The PDK used here is IHP SG13G2 with a modified .lib file: the timing, capacitance and power values were changed, while the .lef, .gds and wire RC files are unchanged. All results below are for the modified .lib, and differ from what the original PDK gives.

**config.mk**
```make
export PLATFORM = ihp-sg13g2
export DESIGN_NAME = ex_mem_stage
export DESIGN_NICKNAME = d
export VERILOG_FILES = /design/src/rtl/ex_mem_stage.sv
export SDC_FILE = /design/constraint.sdc
export NUM_CORES = 1
export LEC_CHECK = 0
export BUFFER_PORTS_ARGS = -buffer_cell sg13g2_buf_4
export CAP_MARGIN = 5
export CORE_MARGIN = 25
export CORE_UTILIZATION = 53
export DETAILED_ROUTE_END_ITERATION = 12
export LIB_FILES = /design/modified/sg13g2_stdcell_typ_1p20V_25C.lib
export PLACE_DENSITY = 0.79
export SYNTH_ARGS = -nofsm -noshare
export SYNTH_HDL_FRONTEND = slang
export SYNTH_HIERARCHICAL = 1
export SYNTH_SLANG_ARGS = --single-unit
```
**constraint.sdc**
```tcl
create_clock -name clk -period 3.5 [get_ports clk]
set_input_delay 0.35 -clock clk [delete_from_list [all_inputs] [get_ports clk]]
set_output_delay 0.35 -clock clk [all_outputs]
set_load 0.03 [all_outputs]
```
**src/rtl/ex_mem_stage.sv**
```systemverilog
// Execute stage with operand forwarding and the EX/MEM pipeline register.
// A signed overflow on add/sub squashes the next incoming instruction.

module alu #(
  parameter int N = 16
) (
  input  logic [N-1:0] a,
  input  logic [N-1:0] b,
  input  logic [2:0]   op,
  output logic [N-1:0] s,
  output logic         c_out,
  output logic         ovf
);
  logic [N:0] sum;

  // Subtraction is a + ~b + 1, so c_out=1 means "no borrow".
  always_comb begin
    sum   = '0;
    s     = '0;
    c_out = 1'b0;
    ovf   = 1'b0;
    case (op)
      3'd0: begin
        sum   = {1'b0, a} + {1'b0, b};
        s     = sum[N-1:0];
        c_out = sum[N];
        ovf   = (a[N-1] == b[N-1]) && (sum[N-1] != a[N-1]);
      end
      3'd1: begin
        sum   = {1'b0, a} + {1'b0, ~b} + {{N{1'b0}}, 1'b1};
        s     = sum[N-1:0];
        c_out = sum[N];
        ovf   = (a[N-1] != b[N-1]) && (sum[N-1] != a[N-1]);
      end
      3'd2: s = a & b;
      3'd3: s = a | b;
      3'd4: s = a ^ b;
      3'd5: s = (a > b) ? {{(N-1){1'b0}}, 1'b1} : '0;
      3'd6: s = {a[N-2:0], 1'b0};
      default: s = {1'b0, a[N-1:1]};
    endcase
  end
endmodule

// state  | meaning
// RUN    | normal issue into EX/MEM
// SQUASH | previous add/sub overflowed; load incoming instruction as a bubble
module ex_mem_stage #(
  parameter int REG_AW = 3
) (
  input  logic              clk,
  input  logic              rst_n,
  input  logic              id_valid,
  input  logic [2:0]        id_op,
  input  logic [REG_AW-1:0] id_rs,
  input  logic [REG_AW-1:0] id_rt,
  input  logic [REG_AW-1:0] id_rd,
  input  logic [15:0]       id_rs_val,
  input  logic [15:0]       id_rt_val,
  input  logic [15:0]       id_imm,
  input  logic              id_use_imm,
  input  logic              id_wr_en,
  input  logic              wb_wr_en,
  input  logic [REG_AW-1:0] wb_rd,
  input  logic [15:0]       wb_val,
  input  logic              stall,
  input  logic              flush,
  output logic              mem_valid,
  output logic [15:0]       mem_result,
  output logic [REG_AW-1:0] mem_rd,
  output logic              mem_wr_en,
  output logic              mem_cout,
  output logic              ovf_exc
);
  localparam int N = 16;

  typedef enum logic {RUN, SQUASH} state_t;
  state_t state;

  logic [N-1:0] op_a, fwd_b, op_b, alu_s;
  logic         alu_cout, alu_ovf, ovf_hit;

  // EX/MEM outranks WB; register 0 is never forwarded.
  always_comb begin
    op_a = id_rs_val;
    if (mem_valid && mem_wr_en && (mem_rd == id_rs) && (id_rs != '0))
      op_a = mem_result;
    else if (wb_wr_en && (wb_rd == id_rs) && (id_rs != '0))
      op_a = wb_val;
  end

  always_comb begin
    fwd_b = id_rt_val;
    if (mem_valid && mem_wr_en && (mem_rd == id_rt) && (id_rt != '0))
      fwd_b = mem_result;
    else if (wb_wr_en && (wb_rd == id_rt) && (id_rt != '0))
      fwd_b = wb_val;
  end

  assign op_b = id_use_imm ? id_imm : fwd_b;

  alu #(.N(N)) u_alu (
    .a     (op_a),
    .b     (op_b),
    .op    (id_op),
    .s     (alu_s),
    .c_out (alu_cout),
    .ovf   (alu_ovf)
  );

  assign ovf_hit = id_valid && ((id_op == 3'd0) || (id_op == 3'd1)) && alu_ovf;

  always_ff @(posedge clk or negedge rst_n) begin
    if (!rst_n) begin
      state      <= RUN;
      mem_valid  <= 1'b0;
      mem_result <= '0;
      mem_rd     <= '0;
      mem_wr_en  <= 1'b0;
      mem_cout   <= 1'b0;
      ovf_exc    <= 1'b0;
    end else if (flush) begin
      state      <= RUN;
      mem_valid  <= 1'b0;
      mem_result <= alu_s;
      mem_rd     <= id_rd;
      mem_wr_en  <= 1'b0;
      mem_cout   <= alu_cout;
      ovf_exc    <= 1'b0;
    end else if (stall) begin
      ovf_exc    <= 1'b0;
    end else begin
      mem_result <= alu_s;
      mem_rd     <= id_rd;
      mem_cout   <= alu_cout;
      case (state)
        SQUASH: begin
          state     <= RUN;
          mem_valid <= 1'b0;
          mem_wr_en <= 1'b0;
          ovf_exc   <= 1'b0;
        end
        default: begin
          state     <= ovf_hit ? SQUASH : RUN;
          mem_valid <= id_valid;
          mem_wr_en <= id_valid && id_wr_en && !ovf_hit;
          ovf_exc   <= ovf_hit;
        end
      endcase
    end
  end
endmodule

```
**ihp-sg13g2_excerpts/config.mk**
```make
# Excerpt of ihp-sg13g2/config.mk
# The design's config.mk overrides what is set with ?=.
export DONT_USE_CELLS += \
sg13g2_lgcp_1 \
sg13g2_sighold \
sg13g2_slgcp_1 \
sg13g2_dfrbp_2
export MIN_ROUTING_LAYER    ?= Metal2
export MAX_ROUTING_LAYER    ?= Metal5
```
**ihp-sg13g2_excerpts/tech.lef**
```lef
# Excerpt of ihp-sg13g2/lef/sg13g2_tech.lef
LAYER Metal2
  TYPE ROUTING ;
  DIRECTION VERTICAL ;
  PITCH 0.48 ;
  WIDTH 0.20 ;
END Metal2
LAYER Metal3
  TYPE ROUTING ;
  DIRECTION HORIZONTAL ;
  PITCH 0.42 ;
  WIDTH 0.20 ;
END Metal3
LAYER Metal4
  TYPE ROUTING ;
  DIRECTION VERTICAL ;
  PITCH 0.48 ;
  WIDTH 0.20 ;
END Metal4
LAYER Metal5
  TYPE ROUTING ;
  DIRECTION HORIZONTAL ;
  PITCH 0.42 ;
  WIDTH 0.20 ;
END Metal5
# Excerpt of ihp-sg13g2/lef/sg13g2_stdcell.lef
SITE CoreSite
  CLASS CORE ;
  SIZE 0.48 BY 3.78 ;
END CoreSite
```
**ihp-sg13g2_excerpts/setRC.tcl**
```tcl
# Excerpt of ihp-sg13g2/setRC.tcl
# kohm/um and pF/um, for estimates until the routed wires are extracted.
set_layer_rc -layer Metal2 -resistance 2.53519E-03 -capacitance 1.69121E-04
set_layer_rc -layer Metal3 -resistance 1.54329E-03 -capacitance 1.82832E-04
set_layer_rc -layer Metal4 -resistance 6.31424E-04 -capacitance 1.66454E-04
set_layer_rc -layer Metal5 -resistance 6.84051E-04 -capacitance 8.57431E-05
set_wire_rc -signal -resistance 2.07259E-03 -capacitance 1.73072E-04
set_wire_rc -clock -resistance 2.48603E-03 -capacitance 1.44812E-04
```
**ihp-sg13g2_excerpts/modified/cells.lib**
```liberty
/* modified .lib (not the original values) */
/* Excerpt of the modified library that the flow read. Cells: for some kinds of gate, the type with
   the most total area after synthesis. It also covers part of the worst setup path after synthesis.
   Some of that path's arcs have their delay table, with only the index points near the path's slews
   and loads. Where several tables fit an arc's edges, the slowest sets its delay; tables that set
   no delay on this path are left out. Further tables are examples, with their first few index
   points only. Other cells, attributes and tables are omitted. */
/* /design/modified/sg13g2_stdcell_typ_1p20V_25C.lib (modified) */
library (sg13g2_stdcell_typ_1p20V_25C) {
  delay_model : table_lookup;
  capacitive_load_unit (1,pf);
  leakage_power_unit : "1pW";
  time_unit : "1ns";
  voltage_unit : "1V";
  nom_voltage : 1.2;
  power_lut_template (POWER_7x7ds1) {
    variable_1 : input_transition_time;
    variable_2 : total_output_net_capacitance;
  }
  lu_table_template (TIMING_DELAY_7x7ds1) {
    variable_1 : input_net_transition;
    variable_2 : total_output_net_capacitance;
  }
  power_lut_template (passive_POWER_7x1ds1) {
    variable_1 : input_transition_time;
  }
  cell (sg13g2_a21o_1) {
    area : 12.7008;
    pin (X) {
      direction : "output";
      function : "((A1*A2)+B1)";
      max_capacitance : 0.3;
      timing () {
        related_pin : "B1";
        timing_sense : positive_unate;
        timing_type : combinational;
        when : "(A1 * !A2)";
        cell_rise (TIMING_DELAY_7x7ds1) {
          index_1 ("0.0966, 0.174");
          index_2 ("0.001, 0.0234, 0.039");
          values ( \
            "0.093035, 0.165633, 0.212078", \
            "0.115774, 0.190869, 0.237333" \
          );
        }
      }
    }
    pin (A1) {
      direction : "input";
      capacitance : 0.00220124;
      rise_capacitance : 0.00219508;
      fall_capacitance : 0.0022074;
    }
    pin (A2) {
      direction : "input";
      capacitance : 0.00227395;
      rise_capacitance : 0.00230963;
      fall_capacitance : 0.00223826;
    }
    pin (B1) {
      direction : "input";
      capacitance : 0.00213162;
      rise_capacitance : 0.00218373;
      fall_capacitance : 0.00207952;
    }
  }
  cell (sg13g2_a221oi_1) {
    area : 14.5152;
    cell_leakage_power : 82.0851;
    pin (Y) {
      direction : "output";
      function : "!((A1*A2)+(B1*B2)+C1)";
      max_capacitance : 0.3;
    }
    pin (A1) {
      direction : "input";
      capacitance : 0.00240291;
      rise_capacitance : 0.00238241;
      fall_capacitance : 0.0024234;
    }
    pin (A2) {
      direction : "input";
      capacitance : 0.002432;
      rise_capacitance : 0.00247112;
      fall_capacitance : 0.00239289;
    }
    pin (B1) {
      direction : "input";
      capacitance : 0.00236887;
      rise_capacitance : 0.00236213;
      fall_capacitance : 0.00237561;
    }
    pin (B2) {
      direction : "input";
      capacitance : 0.00244668;
      rise_capacitance : 0.00249905;
      fall_capacitance : 0.00239431;
    }
    pin (C1) {
      direction : "input";
      capacitance : 0.00231328;
      rise_capacitance : 0.00237603;
      fall_capacitance : 0.00225053;
    }
  }
  cell (sg13g2_and2_1) {
    area : 9.072;
    cell_leakage_power : 81.1899;
    pin (X) {
      direction : "output";
      function : "(A*B)";
      max_capacitance : 0.3;
    }
    pin (A) {
      direction : "input";
      capacitance : 0.00183064;
      rise_capacitance : 0.00183195;
      fall_capacitance : 0.00182933;
    }
    pin (B) {
      direction : "input";
      capacitance : 0.00182601;
      rise_capacitance : 0.00186444;
      fall_capacitance : 0.00178757;
    }
  }
  cell (sg13g2_and4_1) {
    area : 14.5152;
    pin (X) {
      direction : "output";
      function : "(A*B*C*D)";
      max_capacitance : 0.3;
      timing () {
        related_pin : "B";
        timing_sense : positive_unate;
        timing_type : combinational;
        cell_rise (TIMING_DELAY_7x7ds1) {
          index_1 ("0.0966, 0.174, 0.3294");
          index_2 ("0.001, 0.0234");
          values ( \
            "0.152335, 0.233329", \
            "0.175143, 0.257554", \
            "0.210574, 0.295848" \
          );
        }
      }
    }
    pin (A) {
      direction : "input";
      capacitance : 0.00170623;
      rise_capacitance : 0.00169661;
      fall_capacitance : 0.00171586;
    }
    pin (B) {
      direction : "input";
      capacitance : 0.00179697;
      rise_capacitance : 0.00182179;
      fall_capacitance : 0.00177214;
    }
    pin (C) {
      direction : "input";
      capacitance : 0.00179366;
      rise_capacitance : 0.00182518;
      fall_capacitance : 0.00176214;
    }
    pin (D) {
      direction : "input";
      capacitance : 0.00179939;
      rise_capacitance : 0.00183771;
      fall_capacitance : 0.00176106;
    }
  }
  cell (sg13g2_buf_1) {
    area : 7.2576;
    cell_leakage_power : 82.7377;
    pin (X) {
      direction : "output";
      function : "A";
      max_capacitance : 0.3;
    }
    pin (A) {
      direction : "input";
      capacitance : 0.00190125;
      rise_capacitance : 0.00192589;
      fall_capacitance : 0.0018766;
    }
  }
  cell (sg13g2_buf_16) {
    area : 45.36;
    pin (X) {
      direction : "output";
      function : "A";
      max_capacitance : 4.8;
      timing () {
        related_pin : "A";
        timing_sense : positive_unate;
        timing_type : combinational;
        cell_rise (TIMING_DELAY_7x7ds1) {
          index_1 ("0.0966, 0.174, 0.3294, 0.6408");
          index_2 ("0.001, 0.3744");
          values ( \
            "0.09361, 0.168776", \
            "0.118026, 0.195208", \
            "0.153532, 0.234971", \
            "0.20233, 0.294003" \
          );
        }
      }
    }
    pin (A) {
      direction : "input";
      capacitance : 0.0143219;
      rise_capacitance : 0.0145621;
      fall_capacitance : 0.0140818;
    }
  }
  cell (sg13g2_dfrbpq_1) {
    area : 48.9888;
    cell_leakage_power : 546.252;
    pin (Q) {
      direction : "output";
      function : "IQ";
      max_capacitance : 0.3;
      timing () {
        related_pin : "CLK";
        timing_sense : non_unate;
        timing_type : rising_edge;
        cell_rise (TIMING_DELAY_7x7ds1) {
          index_1 ("0.0186, 0.0966, 0.174");
          index_2 ("0.001, 0.0234");
          values ( \
            "0.164128, 0.232634", \
            "0.203577, 0.272687", \
            "0.23053, 0.299513" \
          );
        }
      }
    }
    pin (CLK) {
      direction : "input";
      capacitance : 0.00199417;
      rise_capacitance : 0.00213793;
      fall_capacitance : 0.00182645;
      internal_power () {
        rise_power (passive_POWER_7x1ds1) {
          index_1 ("0.0186, 0.0966");
          values ( \
            "0.0108259, 0.0104473" \
          );
        }
      }
    }
    pin (D) {
      direction : "input";
      capacitance : 0.00102213;
      rise_capacitance : 0.00101486;
      fall_capacitance : 0.0010294;
    }
    pin (RESET_B) {
      direction : "input";
      capacitance : 0.0036624;
      rise_capacitance : 0.00366954;
      fall_capacitance : 0.00365643;
    }
    ff (IQ,IQN) {
      clear : "RESET_B'";
      clocked_on : "CLK";
      next_state : "D";
    }
  }
  cell (sg13g2_inv_1) {
    area : 5.4432;
    cell_leakage_power : 56.0728;
    pin (Y) {
      direction : "output";
      function : "!(A)";
      max_capacitance : 0.3;
      timing () {
        related_pin : "A";
        timing_sense : negative_unate;
        timing_type : combinational;
        cell_rise (TIMING_DELAY_7x7ds1) {
          index_1 ("0.0186, 0.0966");
          index_2 ("0.001, 0.0234, 0.039");
          values ( \
            "0.0269398, 0.111215, 0.167859", \
            "0.0521818, 0.166866, 0.225768" \
          );
        }
      }
    }
    pin (A) {
      direction : "input";
      capacitance : 0.00286745;
      rise_capacitance : 0.0029192;
      fall_capacitance : 0.00281571;
    }
  }
  cell (sg13g2_mux2_1) {
    area : 18.144;
    cell_leakage_power : 263.583;
    pin (X) {
      direction : "output";
      function : "(!S*A0)+(S*A1)";
      max_capacitance : 0.3;
      timing () {
        related_pin : "A0";
        timing_sense : positive_unate;
        timing_type : combinational;
        cell_rise (TIMING_DELAY_7x7ds1) {
          index_1 ("0.0186, 0.0966");
          index_2 ("0.001, 0.0234, 0.039");
          values ( \
            "0.12753, 0.241528, 0.313183", \
            "0.184858, 0.299392, 0.371203" \
          );
        }
      }
    }
    pin (A0) {
      direction : "input";
      capacitance : 0.00219663;
      rise_capacitance : 0.00223018;
      fall_capacitance : 0.00216308;
    }
    pin (A1) {
      direction : "input";
      capacitance : 0.00227884;
      rise_capacitance : 0.00231225;
      fall_capacitance : 0.00224543;
    }
    pin (S) {
      direction : "input";
      capacitance : 0.00398974;
      rise_capacitance : 0.00402631;
      fall_capacitance : 0.00395318;
    }
  }
  cell (sg13g2_nand2_1) {
    area : 7.2576;
    cell_leakage_power : 48.7474;
    pin (Y) {
      direction : "output";
      function : "!(A*B)";
      max_capacitance : 0.3;
      internal_power () {
        related_pin : "B";
        rise_power (POWER_7x7ds1) {
          index_1 ("0.0186, 0.0966");
          index_2 ("0.001, 0.0234, 0.039");
          values ( \
            "0.00239769, 0.00257904, 0.0025487", \
            "0.00221017, 0.00241171, 0.0024181" \
          );
        }
      }
    }
    pin (A) {
      direction : "input";
      capacitance : 0.00236646;
      rise_capacitance : 0.00240066;
      fall_capacitance : 0.00233226;
    }
    pin (B) {
      direction : "input";
      capacitance : 0.00244206;
      rise_capacitance : 0.00253874;
      fall_capacitance : 0.00234536;
    }
  }
  cell (sg13g2_nand3_1) {
    area : 9.072;
    pin (Y) {
      direction : "output";
      function : "!(A*B*C)";
      max_capacitance : 0.3;
      timing () {
        related_pin : "C";
        timing_sense : negative_unate;
        timing_type : combinational;
        cell_fall (TIMING_DELAY_7x7ds1) {
          index_1 ("0.0186, 0.0966, 0.174, 0.3294");
          index_2 ("0.001, 0.0234");
          values ( \
            "0.0582941, 0.196363", \
            "0.0845508, 0.228238", \
            "0.101887, 0.255187", \
            "0.125714, 0.301338" \
          );
        }
      }
    }
    pin (A) {
      direction : "input";
      capacitance : 0.00236141;
      rise_capacitance : 0.00239091;
      fall_capacitance : 0.00233192;
    }
    pin (B) {
      direction : "input";
      capacitance : 0.00246778;
      rise_capacitance : 0.00255423;
      fall_capacitance : 0.00238134;
    }
    pin (C) {
      direction : "input";
      capacitance : 0.00244292;
      rise_capacitance : 0.00254221;
      fall_capacitance : 0.00234363;
    }
  }
  cell (sg13g2_nor2_1) {
    area : 7.2576;
    cell_leakage_power : 48.0956;
    pin (Y) {
      direction : "output";
      function : "!(A+B)";
      max_capacitance : 0.3;
      timing () {
        related_pin : "A";
        timing_sense : negative_unate;
        timing_type : combinational;
        cell_fall (TIMING_DELAY_7x7ds1) {
          index_1 ("0.0186, 0.0966, 0.174");
          index_2 ("0.001, 0.0234");
          values ( \
            "0.0304279, 0.092758", \
            "0.0622384, 0.149129", \
            "0.0804806, 0.19196" \
          );
        }
      }
    }
    pin (A) {
      direction : "input";
      capacitance : 0.00237173;
      rise_capacitance : 0.0023495;
      fall_capacitance : 0.00239396;
    }
    pin (B) {
      direction : "input";
      capacitance : 0.00227687;
      rise_capacitance : 0.00233436;
      fall_capacitance : 0.00221937;
    }
  }
  cell (sg13g2_o21ai_1) {
    area : 9.072;
    cell_leakage_power : 130.439;
    pin (Y) {
      direction : "output";
      function : "!((A1+A2)*B1)";
      max_capacitance : 0.3;
      timing () {
        related_pin : "A2";
        timing_sense : negative_unate;
        timing_type : combinational;
        cell_rise (TIMING_DELAY_7x7ds1) {
          index_1 ("0.0186, 0.0966");
          index_2 ("0.001, 0.0234, 0.039");
          values ( \
            "0.0970831, 0.359164, 0.537402", \
            "0.14591, 0.418307, 0.597129" \
          );
        }
      }
      internal_power () {
        related_pin : "B1";
        rise_power (POWER_7x7ds1) {
          index_1 ("0.0186, 0.0966, 0.174");
          index_2 ("0.001, 0.0234, 0.039");
          values ( \
            "0.0024166, 0.00314943, 0.00313855", \
            "0.00219775, 0.00281263, 0.00286824", \
            "0.00240933, 0.00260621, 0.00280078" \
          );
        }
      }
    }
    pin (A1) {
      direction : "input";
      capacitance : 0.00300068;
      rise_capacitance : 0.00308312;
      fall_capacitance : 0.00291824;
    }
    pin (A2) {
      direction : "input";
      capacitance : 0.00297313;
      rise_capacitance : 0.00313951;
      fall_capacitance : 0.00280676;
    }
    pin (B1) {
      direction : "input";
      capacitance : 0.00285657;
      rise_capacitance : 0.00293666;
      fall_capacitance : 0.00277648;
    }
  }
  cell (sg13g2_or2_1) {
    area : 9.072;
    cell_leakage_power : 67.788;
    pin (X) {
      direction : "output";
      function : "(A+B)";
      max_capacitance : 0.3;
      timing () {
        related_pin : "A";
        timing_sense : positive_unate;
        timing_type : combinational;
        cell_rise (TIMING_DELAY_7x7ds1) {
          index_1 ("0.0186, 0.0966, 0.174");
          index_2 ("0.001, 0.0234, 0.039");
          values ( \
            "0.055803, 0.121118, 0.164116", \
            "0.0925951, 0.158428, 0.201479", \
            "0.116322, 0.183015, 0.226026" \
          );
        }
      }
    }
    pin (A) {
      direction : "input";
      capacitance : 0.00207375;
      rise_capacitance : 0.00206581;
      fall_capacitance : 0.00208168;
    }
    pin (B) {
      direction : "input";
      capacitance : 0.00192958;
      rise_capacitance : 0.00197313;
      fall_capacitance : 0.00188603;
    }
  }
  cell (sg13g2_xnor2_1) {
    area : 14.5152;
    cell_leakage_power : 186.976;
    pin (Y) {
      direction : "output";
      function : "!(A^B)";
      max_capacitance : 0.3;
    }
    pin (A) {
      direction : "input";
      capacitance : 0.00550935;
      rise_capacitance : 0.00554188;
      fall_capacitance : 0.00547683;
    }
    pin (B) {
      direction : "input";
      capacitance : 0.00498654;
      rise_capacitance : 0.00500742;
      fall_capacitance : 0.00496567;
    }
  }
  cell (sg13g2_xor2_1) {
    area : 14.5152;
    pin (X) {
      direction : "output";
      function : "(A^B)";
      max_capacitance : 0.3;
      timing () {
        related_pin : "A";
        timing_sense : positive_unate;
        timing_type : combinational;
        when : "!B";
        cell_rise (TIMING_DELAY_7x7ds1) {
          index_1 ("0.0186, 0.0966");
          index_2 ("0.001, 0.0234");
          values ( \
            "0.106316, 0.304347", \
            "0.160879, 0.357907" \
          );
        }
      }
    }
    pin (A) {
      direction : "input";
      capacitance : 0.00563036;
      rise_capacitance : 0.00569738;
      fall_capacitance : 0.00556334;
    }
    pin (B) {
      direction : "input";
      capacitance : 0.0050329;
      rise_capacitance : 0.00511243;
      fall_capacitance : 0.00495336;
    }
  }
}
```
Results with the modified .lib:
The excerpt's cells in the synthesized netlist
Instances and area
  dfrbpq_1: count 24, total area 1175.7 µm²
  o21ai_1: count 107, total area 970.7 µm²
  nand2_1: count 99, total area 718.5 µm²
  a221oi_1: count 48, total area 696.7 µm²
  nor2_1: count 53, total area 384.7 µm²
  buf_1: count 50, total area 362.9 µm²
  inv_1: count 52, total area 283.0 µm²
  xnor2_1: count 19, total area 275.8 µm²
  and2_1: count 26, total area 235.9 µm²
  mux2_1: count 13, total area 235.9 µm²
  xor2_1: count 16, total area 232.2 µm²
  nand3_1: count 22, total area 199.6 µm²
  a21o_1: count 11, total area 139.7 µm²
  or2_1: count 9, total area 81.6 µm²
  buf_16: count 1, total area 45.4 µm²
  and4_1: count 3, total area 43.5 µm²
  types not in the excerpt (22): count 217, total area 2360.2 µm²
  all cells: count 770, total area 8442.1 µm²

Cell delays on the worst setup path before layout
No wires, ideal clock.
Start of the path
  path kind: input to register
  arrival at the input port: 0.3500 ns
Arcs
  nor2_1: pins A->Y, edges rise->fall, input transition 0.0000 ns, fanout 1, output load 0.0028 pF, cell delay 0.0274 ns, output arrival 0.3774 ns
  o21ai_1: pins A2->Y, edges fall->rise, input transition 0.0196 ns, fanout 2, output load 0.0065 pF, cell delay 0.1622 ns, output arrival 0.5396 ns
  and4_1: pins B->X, edges rise->rise, input transition 0.1662 ns, fanout 1, output load 0.0022 pF, cell delay 0.1774 ns, output arrival 0.7170 ns
  buf_2: pins A->X, edges rise->rise, input transition 0.0370 ns, fanout 7, output load 0.0187 pF, cell delay 0.0921 ns, output arrival 0.8090 ns
  a22oi_1: pins B1->Y, edges rise->fall, input transition 0.0499 ns, fanout 1, output load 0.0024 pF, cell delay 0.0596 ns, output arrival 0.8687 ns
  a221oi_1: pins B2->Y, edges fall->rise, input transition 0.0491 ns, fanout 1, output load 0.0146 pF, cell delay 0.2567 ns, output arrival 1.1254 ns
  buf_16: pins A->X, edges rise->rise, input transition 0.2662 ns, fanout 9, output load 0.0249 pF, cell delay 0.1442 ns, output arrival 1.2695 ns
  xor2_1: pins A->X, edges rise->rise, input transition 0.0321 ns, fanout 4, output load 0.0133 pF, cell delay 0.2242 ns, output arrival 1.4937 ns
  o21ai_1: pins B1->Y, edges rise->fall, input transition 0.2029 ns, fanout 1, output load 0.0022 pF, cell delay 0.1212 ns, output arrival 1.6149 ns
  a221oi_1: pins C1->Y, edges fall->rise, input transition 0.0941 ns, fanout 4, output load 0.0116 pF, cell delay 0.1810 ns, output arrival 1.7959 ns
  o21ai_1: pins A1->Y, edges rise->fall, input transition 0.2276 ns, fanout 3, output load 0.0069 pF, cell delay 0.2168 ns, output arrival 2.0128 ns
  o21ai_1: pins B1->Y, edges fall->rise, input transition 0.1390 ns, fanout 4, output load 0.0114 pF, cell delay 0.1798 ns, output arrival 2.1925 ns
  and2_1: pins A->X, edges rise->rise, input transition 0.2511 ns, fanout 1, output load 0.0024 pF, cell delay 0.1346 ns, output arrival 2.3271 ns
  a221oi_1: pins B1->Y, edges rise->fall, input transition 0.0316 ns, fanout 1, output load 0.0022 pF, cell delay 0.0599 ns, output arrival 2.3870 ns
  buf_2: pins A->X, edges fall->fall, input transition 0.0795 ns, fanout 5, output load 0.0148 pF, cell delay 0.1082 ns, output arrival 2.4952 ns
  o21ai_1: pins A1->Y, edges fall->rise, input transition 0.0374 ns, fanout 1, output load 0.0025 pF, cell delay 0.1404 ns, output arrival 2.6356 ns
  nand3_1: pins C->Y, edges rise->fall, input transition 0.1056 ns, fanout 1, output load 0.0028 pF, cell delay 0.0980 ns, output arrival 2.7337 ns
  o21ai_1: pins B1->Y, edges fall->rise, input transition 0.0626 ns, fanout 1, output load 0.0026 pF, cell delay 0.0760 ns, output arrival 2.8097 ns
  nand3_1: pins B->Y, edges rise->fall, input transition 0.1084 ns, fanout 2, output load 0.0045 pF, cell delay 0.1067 ns, output arrival 2.9164 ns
  nor4_1: pins D->Y, edges fall->rise, input transition 0.0725 ns, fanout 2, output load 0.0032 pF, cell delay 0.1388 ns, output arrival 3.0552 ns
  a21o_1: pins B1->X, edges rise->rise, input transition 0.1470 ns, fanout 1, output load 0.0010 pF, cell delay 0.1079 ns, output arrival 3.1631 ns
At the end point
  data arrival time: 3.1631 ns
  required time: 3.3767 ns
  setup slack: 0.2136 ns

Results with the modified .lib:
==> metrics.md <==
| Metric | Value |
|---|---|
| Most frequent cells in the layout | buf_1, buf_4, o21ai_1, nand2_1, a22oi_1 |
| Crit path DAT | 3.51 ns |
| Syn-to-layout area delta | 30.8% |
| Synth Net Count | 857 |
| Core area | 0.0157 mm2 |
| Pin count of the biggest net entering global routing | 9 |
| Synth area leader | dfrbpq_1 |
| CP Max Fanout | 6 |
| Hold Crit Class | input port to register |
| Max Cap Viol | 0 |
| Worst EP required | roughly 3.5 ns |
| Startpoint Class | input port |
| Outcome | finished, final reports clean |
| Drt total wl | 27100 um |
| WL Metal2 | 12600 um |
| Avg Synthesized Cell Area | ~11 um2 |
| Maximum clock insertion buffer count | 2 |
| Worst stage delay on the critical path | 0.26 ns |
| Final hold vios | 0 |
| Max rail drop VDD | 7.13 mV |
| Clock Skew | 0.00534 ns |
| Mapped Area | 0.00844 mm2 |
| Max transition margin | 79.4% |
| Bufs and invs on worst path | 5 |
| Clock slew at reported path FFs | about 0.040 ns |
| Global routing usage on Metal3 | between 10% and 20% |
| Congestion Overflow GR | 0 |
| Multi-input gate area | a little over 0.006 mm2 |
| CTS buffer count | 5 |
| RSZ-0062 raised after global routing | true |
| Vias in the first global route | 5941 |
| Antenna violations before repair | 0 |
| Metal4 usage | 0.318% |
| Post-route insts no fill | 1015 |
| Main synth FF type | dfrbpq_1 |
| Crit path max-delay family | compound AO/OA/AOI/OAI gates |
| Nets | 1104 |
| FMAX | 287 MHz |
| DRC violations left | 0 |
| Slowest-stage cell, CP | a221oi_1 |
| Final RePlAce weighted congestion | 0.592 |
| Final Max Tran Viols | 0 |
| Total area of sequential cells | 0.00118 mm2 |
| GRT busiest layer | Metal2 |
| Ant. Diodes | 0 |
| TritonRoute pass-1 iters | 5 |
| # hold bufs at CTS | 0 |
| Worst Tran Pin Value | 0.516 ns |
| Number of H-tree levels | 2 |
| Sink Count | 24 |
| Tot Pwr | 1370 uW |
| Final min period | 3.48 ns |
| # port buffers | 109 |
| Share of cells above drive strength 1 | 17.8% |
| Placed cell count | 954 |
| DR vias | just under 7000 |
| Initial Utilization | 53.8% |
| Synth Instances | a little under 800 |
| Boundary Pins | 110 |
| Cell Chain, Critical Path | buf_16 > nor2_2 > o21ai_1 > and4_2 > buf_1 > a22oi_1 > a221oi_1 > buf_2 > nand2b_1 > a21oi_2 > o21ai_1 > nand3_1 > o21ai_1 > buf_2 > buf_1 > o21ai_1 > o21ai_1 > xor2_1 > nand2_1 > o21ai_1 > nand2_1 > o21ai_1 |
| Setup CP Type | input port to register |
| Pleak | about 0.26 uW |
| Post-DR wirelength/cell | roughly 27 um |
| Global-route wire length before repair | a little under 40000 um |
| Hpwl dp | between 20000 and 25000 um |
| GRT Resource Usage Total | 10.6% |
| N_taps | 0 |
| Rows | 33 |
| Max-fanout violation count | 0 |
| Yosys cell types | 38 |
| Metal3 wire length | 11800 um |
| Fill cells | 770 |
| Crit. End Element | register |
| Skew-Pair Late Insertion Delay | 0.18 ns |
| Die Span Y | 176 um |
| Most used cell, CP | o21ai_1 |
| Setup violations, final | 0 |
| Share of the synthesized area in the top cell type | between 10% and 20% |
| Final period util | roughly 99% |
| Metal4 wire len | 2590 um |
| CTS Root Cell | buf_4 |
| TritonCTS clock tree | built |
| Leading cell type in the layout, fill and taps excluded | buf_1 |
| DRT iter0 DRCs | 692 |
| Pwr per Cell Area | ~120 mW/mm2 |
| Main area contributors after synthesis | dfrbpq_1, o21ai_1, nand2_1, a221oi_1, a22oi_1 |
| Seq cells post-synth | 24 |
| Post-Route Setup TNS | 0 ns |
| Number of synthesis warnings | 4 |
| Post-route ant nets | 0 |
| Metal2 Track Usage GR | between 20% and 30% |
| Vias per std cell | roughly 6.8 |
| Sequential area share after synthesis | around 14% |
| Die W | 176 um |
| Die ar. | 0.0311 mm2 |
-- worst paths after layout --
check / start / to / slack (ns) / cells after the start
setup / recovery: wb_rd[1] / mem_result[9] / 0.02 / 22
hold / removal: flush / mem_wr_en / 0.31 / 2
setup reg to reg: mem_rd[2] / mem_result[9] / 0.08 / 21
hold reg to reg: state / state / 0.38 / 1
max in group asynchronous: rst_n / mem_result[6] / 2.68 / 3
min in group asynchronous: rst_n / mem_wr_en / 0.37 / 1
-- through the flow --
step | hold WS (ns) | instance area [um2] | setup WS, ns | utilization [%]
floorplan | 0.280 | 8440 | 0.214 | -
global placement | 0.293 | 10300 | -0.0494 | 65.8
detailed placement | 0.323 | 10300 | -0.149 | 65.8
CTS | 0.299 | 10400 | 0.0115 | 66.3
global route | 0.296 | 11000 | -0.173 | 70.4
finish | 0.310 | 11000 | 0.0196 | 70.4
-- Yosys cell counts (2+ instances only) --
cell / count
a21o_1: 11
a21oi_1: 39
a21oi_2: 3
a221oi_1: 48
a22oi_1: 56
and2_1: 26
and3_1: 4
and4_1: 3
buf_1: 50
buf_2: 5
buf_4: 4
buf_8: 13
dfrbpq_1: 24
inv_1: 52
inv_2: 2
mux2_1: 13
nand2_1: 99
nand2b_1: 16
nand3_1: 22
nand4_1: 7
nor2_1: 53
nor2b_1: 40
nor3_1: 13
nor4_1: 5
o21ai_1: 107
or2_1: 9
or3_1: 2
xnor2_1: 19
xor2_1: 16
-- power breakdown --
group	switching (uW)	internal, uW
clock	52.6	70.0
combinational	405	414
sequential	15.4	410
-- sequential cells by signal, summed over array words and instances, names as in the netlist --
register,count
state,1
mem_valid,1
mem_wr_en,1
mem_cout,1
ovf_exc,1
mem_rd,3
mem_result,16
-- repair_timing --
item,in CTS,in global routing
setup buffers,0,58
setup endpoints to repair,0,16
resized for setup,0,43
-- layer usage --
metal,share of wire [%],vias to the layer above
Metal1,-,3228
Metal2,47,3133
Metal3,44,489
Metal4,9.6,11
Metal5,0.30,-
-- logic make-up after synthesis --
kind of cell / count (synthesis) / share of synthesized area (%)
AND/OR/NAND/NOR: 306 / 30.6
multiplexers: 13 / 2.79
buffers and inverters: 128 / 13.3
XOR/XNOR: 35 / 6.02
flip-flops: 24 / 13.9
AO/OA/AOI/OAI: 264 / 33.3
-- layout make-up --
cell class	count	share of cell area (%)
multi-input cells	618	56.1
clock buffers	5	0.657
repair buffers	313	29.7
flip-flops and latches	24	10.7
inverters	55	2.83
Note: power is estimated with default switching activity, not from simulation.
